`config.mk`:
```
export PLATFORM = ihp-sg13g2
export DESIGN_NAME = game2048_ctrl
export DESIGN_NICKNAME = d
export VERILOG_FILES = /design/src/rtl/game2048_ctrl.sv
export SDC_FILE = /design/constraint.sdc
export NUM_CORES = 1
export LEC_CHECK = 0
export ABC_AREA = 1
export BUFFER_PORTS_ARGS = -buffer_cell sg13g2_buf_2
export CAP_MARGIN = 20
export CELL_PAD_IN_SITES_DETAIL_PLACEMENT = 0
export CELL_PAD_IN_SITES_GLOBAL_PLACEMENT = 1
export CORE_MARGIN = 20
export CORE_UTILIZATION = 38
export DETAILED_ROUTE_END_ITERATION = 12
export MAX_ROUTING_LAYER = Metal4
export PLACE_DENSITY_LB_ADDON = 0.1
export SLEW_MARGIN = 25
export SYNTH_ARGS = -nofsm -noshare
export SYNTH_HDL_FRONTEND = slang
export SYNTH_SLANG_ARGS = --single-unit
export TNS_END_PERCENT = 5
```
`constraint.sdc`:
```
create_clock -name clk -period 2.3 [get_ports clk]
set_clock_uncertainty 0.2 [all_clocks]
set_input_delay 0.23 -clock clk [delete_from_list [all_inputs] [get_ports clk]]
set_output_delay 0.23 -clock clk [all_outputs]
set_load 0.02 [all_outputs]
```
`src/rtl/game2048_ctrl.sv`:
```
// Turn sequencer for the 2048 game: key accept, move/merge handshake, random tile spawn, win/lose check.
// Optional macro GAME2048_KEEP_PLAYING_EN lets the player continue from the win state.
module game2048_ctrl #(
  parameter logic [15:0] LFSR_SEED   = 16'hACE1,
  parameter int unsigned SCORE_W     = 20,
  parameter int unsigned FOUR_THRESH = 2
) (
  input  logic               clk,
  input  logic               rst,
  input  logic [3:0]         direction,
  input  logic               merge_moved,
  input  logic [SCORE_W-1:0] merge_score,
  input  logic [15:0]        empty_mask,
  input  logic               win_flag,
  input  logic               can_move,
  output logic [3:0]         move_dir,
  output logic               board_clear,
  output logic               board_load,
  output logic               spawn_en,
  output logic [3:0]         spawn_idx,
  output logic               spawn_four,
  output logic [SCORE_W-1:0] score,
  output logic [1:0]         game_state,
  output logic               busy
);

  localparam logic [2:0] S_START = 3'd0;
  localparam logic [2:0] S_IDLE  = 3'd1;
  localparam logic [2:0] S_MOVE  = 3'd2;
  localparam logic [2:0] S_SPAWN = 3'd3;
  localparam logic [2:0] S_CHECK = 3'd4;
  localparam logic [2:0] S_WIN   = 3'd5;
  localparam logic [2:0] S_LOSE  = 3'd6;

  localparam logic [1:0] GS_NONE = 2'b00;
  localparam logic [1:0] GS_PLAY = 2'b01;
  localparam logic [1:0] GS_WIN  = 2'b10;
  localparam logic [1:0] GS_LOSE = 2'b11;

  // An all-zero seed would lock the LFSR up.
  localparam logic [15:0] SEED   = (LFSR_SEED == 16'h0000) ? 16'h0001 : LFSR_SEED;
  localparam logic [4:0]  FOUR_T = 5'(FOUR_THRESH);

  logic [2:0]         state, state_nxt;
  logic [15:0]        lfsr;
  logic               key_armed, armed_nxt;
  logic [3:0]         ptr, ptr_nxt;
  logic [1:0]         spawn_cnt, cnt_nxt;
  logic [SCORE_W-1:0] score_nxt;
  logic [1:0]         gs_nxt;
  logic [3:0]         dir_nxt;
  logic               busy_nxt;
  logic               clear_c, load_c, spawn_c;
  logic               key_onehot, accept;
  logic               win_hit;
  logic [SCORE_W:0]   score_sum;
`ifdef GAME2048_KEEP_PLAYING_EN
  logic               win_seen, win_seen_nxt;
`endif

  assign key_onehot = (direction != 4'd0) && ((direction & (direction - 4'd1)) == 4'd0);
  assign accept     = key_onehot && key_armed;
  assign score_sum  = {1'b0, score} + {1'b0, merge_score};

`ifdef GAME2048_KEEP_PLAYING_EN
  assign win_hit = win_flag && !win_seen;
`else
  assign win_hit = win_flag;
`endif

  // Pulses are decoded from the registered state and masked during reset.
  assign board_clear = clear_c & ~rst;
  assign board_load  = load_c  & ~rst;
  assign spawn_en    = spawn_c & ~rst;
  assign spawn_idx   = ptr;
  assign spawn_four  = ({1'b0, lfsr[7:4]} < FOUR_T);

  // Next-state and datapath control
  always_comb begin
    state_nxt = state;
    armed_nxt = key_armed | (direction == 4'd0);
    ptr_nxt   = ptr;
    cnt_nxt   = spawn_cnt;
    score_nxt = score;
    gs_nxt    = game_state;
    dir_nxt   = move_dir;
    clear_c   = 1'b0;
    load_c    = 1'b0;
    spawn_c   = 1'b0;
`ifdef GAME2048_KEEP_PLAYING_EN
    win_seen_nxt = win_seen;
`endif

    case (state)
      S_START: begin
        clear_c   = 1'b1;
        cnt_nxt   = 2'd2;
        ptr_nxt   = lfsr[3:0];
        state_nxt = S_SPAWN;
      end
      S_IDLE: begin
        if (accept) begin
          dir_nxt   = direction;
          armed_nxt = 1'b0;
          state_nxt = S_MOVE;
        end
      end
      S_MOVE: begin
        if (merge_moved) begin
          load_c    = 1'b1;
          score_nxt = score_sum[SCORE_W] ? {SCORE_W{1'b1}} : score_sum[SCORE_W-1:0];
          cnt_nxt   = 2'd1;
          ptr_nxt   = lfsr[3:0];
          state_nxt = S_SPAWN;
        end else begin
          state_nxt = S_IDLE;
        end
      end
      S_SPAWN: begin
        if (empty_mask == 16'h0000) begin
          state_nxt = S_CHECK;
        end else if (empty_mask[ptr]) begin
          spawn_c = 1'b1;
          cnt_nxt = spawn_cnt - 2'd1;
          if (spawn_cnt == 2'd1) begin
            state_nxt = S_CHECK;
          end else begin
            ptr_nxt = lfsr[3:0];
          end
        end else begin
          ptr_nxt = ptr + 4'd1;
        end
      end
      S_CHECK: begin
        if (win_hit) begin
          state_nxt = S_WIN;
`ifdef GAME2048_KEEP_PLAYING_EN
          win_seen_nxt = 1'b1;
`endif
        end else if (!can_move) begin
          state_nxt = S_LOSE;
        end else begin
          state_nxt = S_IDLE;
        end
      end
      S_WIN: begin
`ifdef GAME2048_KEEP_PLAYING_EN
        if (accept) begin
          dir_nxt   = direction;
          armed_nxt = 1'b0;
          gs_nxt    = GS_PLAY;
          state_nxt = S_MOVE;
        end
`else
        state_nxt = S_WIN;
`endif
      end
      S_LOSE: begin
        state_nxt = S_LOSE;
      end
      default: begin
        state_nxt = S_START;
      end
    endcase

    // game_state tracks the resting states only, so it stays 00 through the opening sequence.
    if (state_nxt == S_IDLE) begin
      gs_nxt = GS_PLAY;
    end else if (state_nxt == S_WIN) begin
      gs_nxt = GS_WIN;
    end else if (state_nxt == S_LOSE) begin
      gs_nxt = GS_LOSE;
    end

    busy_nxt = (state_nxt == S_START) || (state_nxt == S_MOVE) ||
               (state_nxt == S_SPAWN) || (state_nxt == S_CHECK);
  end

  // State and output registers
  always_ff @(posedge clk) begin
    if (rst) begin
      state      <= S_START;
      lfsr       <= SEED;
      key_armed  <= 1'b0;
      ptr        <= 4'd0;
      spawn_cnt  <= 2'd0;
      score      <= '0;
      game_state <= GS_NONE;
      move_dir   <= 4'd0;
      busy       <= 1'b1;
`ifdef GAME2048_KEEP_PLAYING_EN
      win_seen   <= 1'b0;
`endif
    end else begin
      state      <= state_nxt;
      lfsr       <= {lfsr[14:0], lfsr[15] ^ lfsr[13] ^ lfsr[12] ^ lfsr[10]};
      key_armed  <= armed_nxt;
      ptr        <= ptr_nxt;
      spawn_cnt  <= cnt_nxt;
      score      <= score_nxt;
      game_state <= gs_nxt;
      move_dir   <= dir_nxt;
      busy       <= busy_nxt;
`ifdef GAME2048_KEEP_PLAYING_EN
      win_seen   <= win_seen_nxt;
`endif
    end
  end

endmodule

```
==> impl_summary.txt, run 1 <==
----------------------------------------------------
[Status]
  Result of the run ... finished, final reports clean

[STA]
  Endpoints failing hold ... 0
  Fin Hold WS ... 0.0216 ns
  Period utilisation layout ... 0.975
  Final setup vio count ... 0
  Peak Freq ... 446 MHz
  Number of pins exceeding their max-slew limit in the final report ... 0
  Relative slew slack ... 0.892
  Final setup slack of the worst path ... a little under 0.06 ns
  Number of max-fanout violations in the final report ... 0
  Unrepaired setup endpoints after global routing ... true
  Total negative slack for setup checks ... 0 ns
  Transition time of the tightest slew-check pin ... 0.271 ns
  Minimum period implied by the final worst setup slack ... 2.24 ns

[Power]
  Design internal power ... ~1.6 mW
  Power per standard cell area ... 281 nW/um^2
  Part of the total power dissipated in combinational logic ... 0.182
  Switching power ... 0.454 mW
  Total leakage power ... 500 nW
  Peak supply drop ... 3.53 mV
  Sw Share ... 0.219
  Share of power burned in the clock network ... 0.168
  Share of total power in sequential cells ... 0.650

[Clock network]
  H-tree level count ... 3
  Clock Pin Slew Worst Setup and Hold Paths ... 0.05 ns
  TritonCTS clock tree ... built
  Clk Latency, worst-skew pair ... 0.24 ns
  Clock buffer count from CTS ... 9
  Root Buffer ... sg13g2_buf_4
  TritonCTS Sinks ... 53
  Worst-case clock buffer depth ... 2

[Critical path]
  Worst Path Class, Setup ... reg -> reg
  Cell family contributing the most delay on the critical path ... simple AND/OR/NAND/NOR gates
  Data required time at the worst endpoint ... 2.22 ns
  Stage delay of the slowest cell on the critical path ... around 0.2 ns
  Crit-path max FO ... 7
  Endpoint type of the worst setup path ... flip-flop
  Category of the worst setup path launch point ... flip-flop
  Data arrival time at the worst-slack endpoint ... 2.16 ns
  Dominant cell type by count on the critical path ... sg13g2_nand2_2
  Number of buffer and inverter instances along the worst setup path ... 1
  Critical-path top delay cell ... sg13g2_dfrbpq_2

[Layout]
  Non-filler instance count after layout ... about 580
  Area of combinational cells with multiple inputs ... 2950 sq um
  Net total in the final layout ... 625
  Synthesis-to-layout area growth ... 26.0%
  Finished Core Util ... 0.493
  Sequential Area ... 2600 sq um
  Layout cell share with drive strength beyond 1 ... 0.225
  Antenna Cells ... 0
  Final-layout fill cell count ... 937

[GRT]
  Maximum number of pins on one net before global-route repair ... 9
  Wire length of the first global-routing pass ... 18100 um
  Vias in the first global route ... 3103
  Overall overflow remaining after global route ... 0
  Global-route total usage across every layer ... 0.0808
  Initial antenna violation count ... 0

[Synth]
  Seq/Total Area, Yosys ... 0.443
  Post-synthesis average cell area ... 14.3 sq um
  Cell Area, Synth ... between 5000 and 6000 sq um
  Cells after synthesis ... between 400 and 500
  Distinct cell type count of the synthesized netlist ... 27
  #FFs+latches synth ... 53
  Synth warn ... 1

[Routing]
  Number of design rule violations left after detail routing ... 0
  Number of DRC markers in iteration 0 ... 80
  Total via count after detailed routing ... 2966
  Post-DRT Antenna Nets ... 0
  Per-cell via count in the routed design ... 5.10
  Wirelength, routed ... 11400 um
  Per-cell routed wire length ... 19.6 um
  TritonRoute pass-1 iters ... 4

[Floorplanning]
  Core region area ... 15000 sq um
  Starting utilization of the core area ... 0.391
  Tap Cells ... 0
  Num rows ... 32
  Y dimension of the die ... ~160 um
  DIE WIDTH ... about 160 um
  Boundary Pins ... 80
  Area of the die ... between 20000 and 30000 sq um

[Placed design]
  Minimum setup slack after placement ... -0.0595 ns
  Detailed placement HPWL ... ~9400 um
  Total of buffers placed on input and output ports ... 79
  Final estimated routing congestion in global placement ... 0.636
  Post-placement cell count ... 557

[Hold path]
  Path class of the lowest-slack min-delay path ... in -> reg

[Run]
  Max Cap Violations ... 0

----------------------------------------------------
[timing repair]
action                                  CTS  global route
hold buffers                              4             0
resized for setup                         0            15
endpoints found under the setup margin    0            20
setup buffers                             0             8
hold endpoints to repair                  7             0
[cell usage after synthesis, drive strengths merged]
master	instances	area [sq um]
nor2	37	269
a21oi	48	490
or2	4	36.3
xnor2	17	247
nand3	17	154
nand4	1	10.9
a21o	3	38.1
dfrbpq	53	2600
xor2	10	145
o21ai	45	408
nand2	64	523
a22oi	1	10.8
a221oi	3	43.5
and3	1	12.7
tiehi	1	7.26
nor3	9	81.6
inv	42	229
nand2b	19	172
nor4	4	43.5
nand3b	3	38.1
and2	5	45.4
nor2b	15	136
buf	9	120
[worst min-delay path: stages]
cell and delay [ns]:
sg13g2_buf_2 0.07, sg13g2_o21ai_1 0.09, sg13g2_a21oi_1 0.03
[metal layers]
| layer | track usage | wire length [um] | vias to the layer above | part of all wire |
|---|---|---|---|---|
| Metal5 | - | 0 | - | 0 |
| Metal4 | 0 | 125 | 0 | 0.011 |
| Metal3 | 0.0989 | 5210 | 18 | 0.46 |
| Metal2 | 0.138 | 6050 | 1274 | 0.53 |
| Metal1 | - | - | 1674 | - |
[area by class of cell]
cell class,instances,area share
clock buffer,9,0.0177
clock inverter,3,0.00221
inverter,42,0.0310
multi-input combinational,306,0.400
sequential,53,0.352
tie,53,0.0521
timing repair buffer,115,0.145
[cells in the final DEF, fill, tap and decap left out, drive strengths merged, types with 4 or more instances in the layout]
cell type    instances
buf                120
nand2               64
tiehi               53
dfrbpq              53
a21oi               48
inv                 45
o21ai               45
nor2                37
nand2b              19
nand3               17
xnor2               17
nor2b               15
xor2                10
nor3                 9
and2                 5
nor4                 4
or2                  4
dlygate4sd3          4
[path summary, 6_finish.rpt]
path / to / slack, ns / from / cells after the start
max reg2reg: score[2] / 0.06 / score[0] / 26
min: move_dir[3] / 0.02 / direction[3] / 3
min reg2reg: lfsr[12] / 0.06 / lfsr[11] / 1
max: score[2] / 0.06 / score[0] / 26
[flip-flops by register name (all words and copies together) (netlist names)]
register and cells:
key_armed 1, lfsr 16, busy 1, score 20, state 3, spawn_cnt 2
move_dir 4, game_state 2, spawn_idx 4
[power by group through the flow]
stage | combinational, mW | clock, mW | sequential [mW]
6_report | 0.377 | 0.348 | 1.35
5_1_grt | 0.423 | 0.397 | 1.35
4_1_cts | 0.369 | 0.365 | 1.35
3_5_place_dp | 0.363 | 0 | 1.37
3_3_place_gp | 0.360 | 0 | 1.37
2_1_floorplan | 0.230 | 0 | 1.38
[stage by stage]
step	power (mW)	instance area, sq um
final	2.07	7380
after global routing	2.17	7380
after CTS	2.08	7240
after detailed placement	1.73	7030
after global placement	1.73	7030
after floorplan	1.61	6230
[cells by family after synthesis]
kind of cell           synth area share
buffers and inverters            0.0595
flip-flops                        0.443
AND/OR/NAND/NOR                   0.260
other                           0.00124
XOR/XNOR                         0.0669
AO/OA/AOI/OAI                     0.169
No activity file was read; power rests on OpenSTA's default activity.
==> run 2: changes to the inputs <==
--- a/config.mk
+++ b/config.mk
@@ -15,5 +15,5 @@
 export DETAILED_ROUTE_END_ITERATION = 12
 export MAX_ROUTING_LAYER = Metal4
-export PLACE_DENSITY_LB_ADDON = 0.1
+export PLACE_DENSITY = 0.85
 export SLEW_MARGIN = 25
 export SYNTH_ARGS = -nofsm -noshare
==> constraint.sdc (replaced) <==
create_clock -name clk -period 2.3 [get_ports clk]
set_clock_uncertainty 0.2 [all_clocks]
set_input_delay 0.115 -clock clk [delete_from_list [all_inputs] [get_ports clk]]
set_output_delay 0.115 -clock clk [all_outputs]
set_load 0.02 [all_outputs]
==> impl_summary.txt, run 2 (synthesis gave the netlist of run 1 again) <==
----------------------------------------------------
[Status]
  Result of the run ... finished, final reports clean

[Routing]
  TritonRoute pass-1 iters ... 4
  Number of design rule violations left after detail routing ... 0
  Per-cell routed wire length ... 19.7 um
  Per-cell via count in the routed design ... 5.15
  Total via count after detailed routing ... ~3000
  Number of DRC markers in iteration 0 ... 104
  Wirelength, routed ... 11500 um
  Post-DRT Antenna Nets ... 0

[Layout]
  Largest reg by FF count ... score
  Number of flip-flops under the largest register name ... 20
  Registers with the most flip-flops ... score x20, lfsr x16
  Most used cells in the layout excluding fill and tap cells ... 80 x sg13g2_buf_2, 53 x sg13g2_tiehi, 51 x sg13g2_dfrbpq_1
  Antenna Cells ... 0
  Finished Core Util ... 0.496
  Net total in the final layout ... 626
  Synthesis-to-layout area growth ... 26.8%
  Layout cell share with drive strength beyond 1 ... 0.218
  Leading cell type in the layout, fill and taps excluded ... sg13g2_buf_2
  Final Instance Area ... 7420 sq um

[STA]
  Endpoints failing hold ... 0
  Relative slew slack ... 0.899
  Number of max-fanout violations in the final report ... 0
  Final setup vio count ... 0
  Total negative slack for setup checks ... 0 ns
  Transition time of the tightest slew-check pin ... ~0.25 ns
  Minimum period implied by the final worst setup slack ... 2.25 ns
  Final setup slack of the worst path ... 0.0518 ns
  Unrepaired setup endpoints after global routing ... true
  Period utilisation layout ... 0.977
  Peak Freq ... 445 MHz
  Number of pins exceeding their max-slew limit in the final report ... 0

[Clock network]
  TritonCTS Sinks ... 53
  Clock buffer count from CTS ... 9
  Root Buffer ... sg13g2_buf_4
  Clock Pin Slew Worst Setup and Hold Paths ... 0.05 ns
  H-tree level count ... 3
  Worst-case clock buffer depth ... 2
  Clk Latency, worst-skew pair ... 0.23 ns
  TritonCTS clock tree ... built

[Placed design]
  Total of buffers placed on input and output ports ... 79
  Minimum setup slack after placement ... around 0.012 ns
  Final estimated routing congestion in global placement ... 0.617
  Detailed placement HPWL ... 9350 um
  Standard cell area after detailed placement ... 6980 sq um

[Power]
  Power per standard cell area ... 279 nW/um^2
  Total leakage power ... 504 nW
  Peak supply drop ... 5.08 mV
  Overall power after layout ... 2.07 mW

[GRT]
  Wire length of the first global-routing pass ... 18300 um
  Vias in the first global route ... 3127
  Initial antenna violation count ... 0
  Global-route total usage across every layer ... 0.0812
  Overall overflow remaining after global route ... 0
  Maximum number of pins on one net before global-route repair ... 9

[Critical path]
  Worst R2R Start ... score[1]
  Category of the worst setup path launch point ... flip-flop
  Worst Path Class, Setup ... reg -> reg
  Endpoint type of the worst setup path ... flip-flop
  Worst setup startpoint ... score[1]
  Crit-path max FO ... 7
  Data arrival time at the worst-slack endpoint ... 2.16 ns
  Data required time at the worst endpoint ... 2.21 ns

[Floorplanning]
  DIE WIDTH ... around 160 um
  Starting utilization of the core area ... 0.391
  Core region area ... 15000 sq um
  Area of the die ... 26900 sq um
  Num rows ... 32
  Boundary Pins ... 80
  Tap Cells ... 0
  Y dimension of the die ... about 160 um

[Hold path]
  Startpoint of the most critical hold path ... merge_score[3]
  Path class of the lowest-slack min-delay path ... in -> reg

[Run]
  Max Cap Violations ... 0

----------------------------------------------------
==> run 2: changes by cell type in the layout (fill, tap and decap cells not counted) <==
cell	delta
sg13g2_a21oi_1	+3
sg13g2_a21oi_2	-3
sg13g2_buf_1	-4
sg13g2_buf_2	-1
sg13g2_dlygate4sd3_1	+6
==> run 2: stage by stage <==
stage	hold WS, ns	cells
2_1_floorplan	-0.0323	463
3_3_place_gp	0.0509	552
3_5_place_dp	0.0547	552
4_1_cts	0.0000157	574
5_1_grt	0.0108	582
6_report	0.0131	582
==> run 2: worst paths after layout <==
check                           endpoint  slack [ns]  depth (start not counted)
worst max-delay path            score[4]        0.05                         26
worst min-delay path            score[3]        0.01                          4
worst max register to register  score[4]        0.05                         26
worst min register to register   lfsr[9]        0.07                          1
==> run 2: what timing repair did <==
| item | 4_1_cts | 5_1_grt |
|---|---|---|
| gates resized for setup | 0 | 14 |
| setup buffers | 1 | 7 |
| hold buffers | 9 | 1 |
| pin swaps | 0 | 5 |
| hold endpoints to repair | 13 | 1 |
| setup endpoints to repair | 3 | 20 |
==> run 2: final cells by class <==
type / count / area [sq um]
fillers: 925 / 7560
multi-input cells: 306 / 2940
flip-flops and latches: 53 / 2600
repair buffers: 116 / 1130
tie cells: 53 / 385
inverters: 42 / 229
clock buffers: 9 / 131
clock inverters: 3 / 16.3
==> run 2: routing by layer <==
layer,vias to the layer above,wire [um],GRT usage
Metal5,-,0,-
Metal2,1295,6500,0.152
Metal4,0,158,0
Metal3,25,4810,0.0891
Metal1,1677,-,-
==> run 2: where the power goes <==
group / internal, mW / switching, mW
logic: 0.164 / 0.217
registers: 1.31 / 0.0372
clock network: 0.148 / 0.192
total: 1.63 / 0.445
==> run 2: worst max-delay path, cell delays in order (launching register included) <==
cell             delay (ns)
sg13g2_dfrbpq_2        0.21
sg13g2_nor2_2          0.04
sg13g2_o21ai_1         0.10
sg13g2_nand2_1         0.08
sg13g2_nand2_2         0.05
sg13g2_nand2_2         0.05
sg13g2_nand2_2         0.04
sg13g2_nand2_2         0.05
sg13g2_nand2_2         0.05
sg13g2_nand2_2         0.05
sg13g2_nand2_2         0.04
sg13g2_nand3_1         0.11
sg13g2_nand2_2         0.06
sg13g2_nand3_1         0.12
sg13g2_nand2_2         0.07
sg13g2_nand2_2         0.06
sg13g2_nand2_2         0.04
sg13g2_nand3_1         0.09
sg13g2_nand2_1         0.07
sg13g2_nand3_1         0.09
sg13g2_nand2_2         0.06
sg13g2_nand2_2         0.05
sg13g2_nand2_2         0.04
sg13g2_nand2_2         0.05
sg13g2_and2_2          0.12
sg13g2_buf_8           0.10
sg13g2_a21oi_1         0.06
==> run 3: changes to the inputs <==
Settings changed: BUFFER_PORTS_ARGS -buffer_cell sg13g2_buf_2 to unset, CORE_UTILIZATION 38 to 52, DONT_BUFFER_PORTS set to 1, PLACE_DENSITY 0.85 to 0.95.
Clock period 2.3 ns to 2.65 ns, I/O delays scaled along.
==> impl_summary.txt, run 3 (synthesis gave the netlist of run 1 again) <==
----------------------------------------------------
[Hold path]
  Path class of the lowest-slack min-delay path ... in -> reg
  Worst hold stages ... 4

[Clock network]
  Clk Latency, worst-skew pair ... 0.23 ns
  H-tree level count ... 3
  Root Buffer ... sg13g2_buf_4
  Clock Pin Slew Worst Setup and Hold Paths ... 0.05 ns
  TritonCTS Sinks ... 53
  TritonCTS clock tree ... built
  Clock buffer count from CTS ... 9
  Worst-case clock buffer depth ... 2

[Routing]
  Number of DRC markers in iteration 0 ... 109
  Total via count after detailed routing ... 2807
  TritonRoute pass-1 iters ... 4
  Per-cell routed wire length ... 21.4 um
  Number of design rule violations left after detail routing ... 0
  Wirelength, routed ... 10900 um
  Post-DRT Antenna Nets ... 0
  Per-cell via count in the routed design ... 5.53

[Critical path]
  Cell depth of the worst flop-to-flop path ... 26
  Category of the worst setup path launch point ... input pin
  Endpoint type of the worst setup path ... flip-flop
  Worst Path Class, Setup ... in -> reg
  Crit-path max FO ... 6
  Data required time at the worst endpoint ... between 2 and 3 ns
  Data arrival time at the worst-slack endpoint ... roughly 2.4 ns

[Layout]
  Non-filler instance count after layout ... 508
  Net total in the final layout ... 552
  Registers with the most flip-flops ... score x20, lfsr x16
  Largest reg by FF count ... score
  Synthesis-to-layout area growth ... 15.7%
  Most used cells in the layout excluding fill and tap cells ... 53 x sg13g2_tiehi, 52 x sg13g2_dfrbpq_1, 48 x sg13g2_nand2_1
  Antenna Cells ... 0
  Final Instance Area ... 6780 sq um
  Layout cell share with drive strength beyond 1 ... 0.0846
  Leading cell type in the layout, fill and taps excluded ... sg13g2_tiehi
  Final-layout fill cell count ... roughly 570
  Number of flip-flops under the largest register name ... 20
  Finished Core Util ... 0.629

[STA]
  Minimum period implied by the final worst setup slack ... around 2.4 ns
  Endpoints failing hold ... 0
  Peak Freq ... slightly above 400 MHz
  Fin Hold WS ... 0.0207 ns
  Final setup vio count ... 0
  Number of pins exceeding their max-slew limit in the final report ... 0
  Period utilisation layout ... 0.923
  Number of max-fanout violations in the final report ... 0
  Transition time of the tightest slew-check pin ... roughly 0.36 ns
  Final setup slack of the worst path ... 0.203 ns
  Unrepaired setup endpoints after global routing ... true
  Relative slew slack ... 0.857

[Power]
  Total leakage power ... 285 nW
  Power per standard cell area ... 259 nW/um^2
  Peak supply drop ... 1.94 mV

[Placed design]
  Minimum setup slack after placement ... 0.100 ns
  Post-placement cell count ... 469
  Standard cell area after detailed placement ... around 6200 sq um
  Final estimated routing congestion in global placement ... 0.634
  Detailed placement HPWL ... 8590 um
  Total of buffers placed on input and output ports ... 0

[Run]
  Max Cap Violations ... 0

[Floorplanning]
  Core region area ... 10800 sq um
  Y dimension of the die ... between 100 and 150 um
  Boundary Pins ... 80
  Area of the die ... 21400 sq um
  Tap Cells ... 0
  Starting utilization of the core area ... 0.543
  Num rows ... 27
  DIE WIDTH ... 146 um

[GRT]
  Overall overflow remaining after global route ... 0
  Initial antenna violation count ... 0
  Vias in the first global route ... 2829
  Maximum number of pins on one net before global-route repair ... 15
  Wire length of the first global-routing pass ... 17300 um
  Global-route total usage across every layer ... 0.0970

[Status]
  Result of the run ... finished, final reports clean

----------------------------------------------------
## run 3: changes by cell type in the layout (fill, tap and decap cells not counted), moves of 2 or more
cell,before,now
sg13g2_buf_1,23,19
sg13g2_a21oi_2,15,11
sg13g2_buf_8,3,1
sg13g2_buf_2,80,2
sg13g2_a21oi_1,33,37
sg13g2_dlygate4sd3_1,10,18
## run 3: power by group
group | switching [mW] | internal, mW
sequential | 0.0525 | 1.14
combinational | 0.151 | 0.114
clock | 0.168 | 0.129
## run 3: cell type report
| type | instances | area (sq um) | area share |
|---|---|---|---|
| clock buffers | 9 | 131 | 0.0193 |
| inverters | 42 | 229 | 0.0337 |
| multi-input cells | 306 | 2920 | 0.430 |
| tie cells | 53 | 385 | 0.0568 |
| flip-flops and latches | 53 | 2600 | 0.383 |
| clock inverters | 3 | 16.3 | 0.00241 |
| repair buffers | 42 | 503 | 0.0742 |
## run 3: timing repair
action                     4_1_cts  5_1_grt
hold endpoints to repair        34        0
hold buffers                    19        0
resized for setup                0        7
setup buffers                    0        6
setup endpoints to repair        0       19
## run 3: final timing paths
check                  start        end  slack (ns)
min reg2reg          lfsr[8]    lfsr[9]        0.06
max           merge_score[1]   score[8]        0.20
min          merge_score[18]  score[19]        0.02
max reg2reg         score[1]   score[8]        0.22
## run 3: stage by stage
step / power, mW / setup TNS [ns]
global route: 1.83 / -0.0714
CTS: 1.76 / 0
floorplan: 1.40 / 0
finish: 1.75 / 0
global placement: 1.44 / 0
detailed placement: 1.44 / 0
## run 3: worst max-delay path, stage by stage
cell	delay [ns]
sg13g2_dlygate4sd3_1	0.37
sg13g2_nor2_2	0.04
sg13g2_o21ai_1	0.14
sg13g2_nand2_1	0.09
sg13g2_nand2_2	0.05
sg13g2_nand2_2	0.05
sg13g2_nand2_2	0.05
sg13g2_nand2_2	0.06
sg13g2_nand2_2	0.06
sg13g2_nand2_2	0.05
sg13g2_nand2_2	0.04
sg13g2_nand3_1	0.13
sg13g2_nand2_2	0.06
sg13g2_nand3_1	0.11
sg13g2_nand2_2	0.06
sg13g2_nand2_2	0.06
sg13g2_nand2_2	0.04
sg13g2_nand3_1	0.09
sg13g2_nand2_1	0.07
sg13g2_nand3_1	0.09
sg13g2_nand2_2	0.06
sg13g2_nand2_2	0.05
sg13g2_nand2_2	0.04
sg13g2_nand2_2	0.05
sg13g2_and2_2	0.13
sg13g2_buf_4	0.11
sg13g2_a21oi_1	0.07
## run 3: layer usage
metal   routed length [um]  vias to the layer above  track usage
Metal5                   0                        -            -
Metal4                 280                        0            0
Metal1                   -                     1529            -
Metal2                5980                     1224        0.183
Metal3                4600                       54        0.106
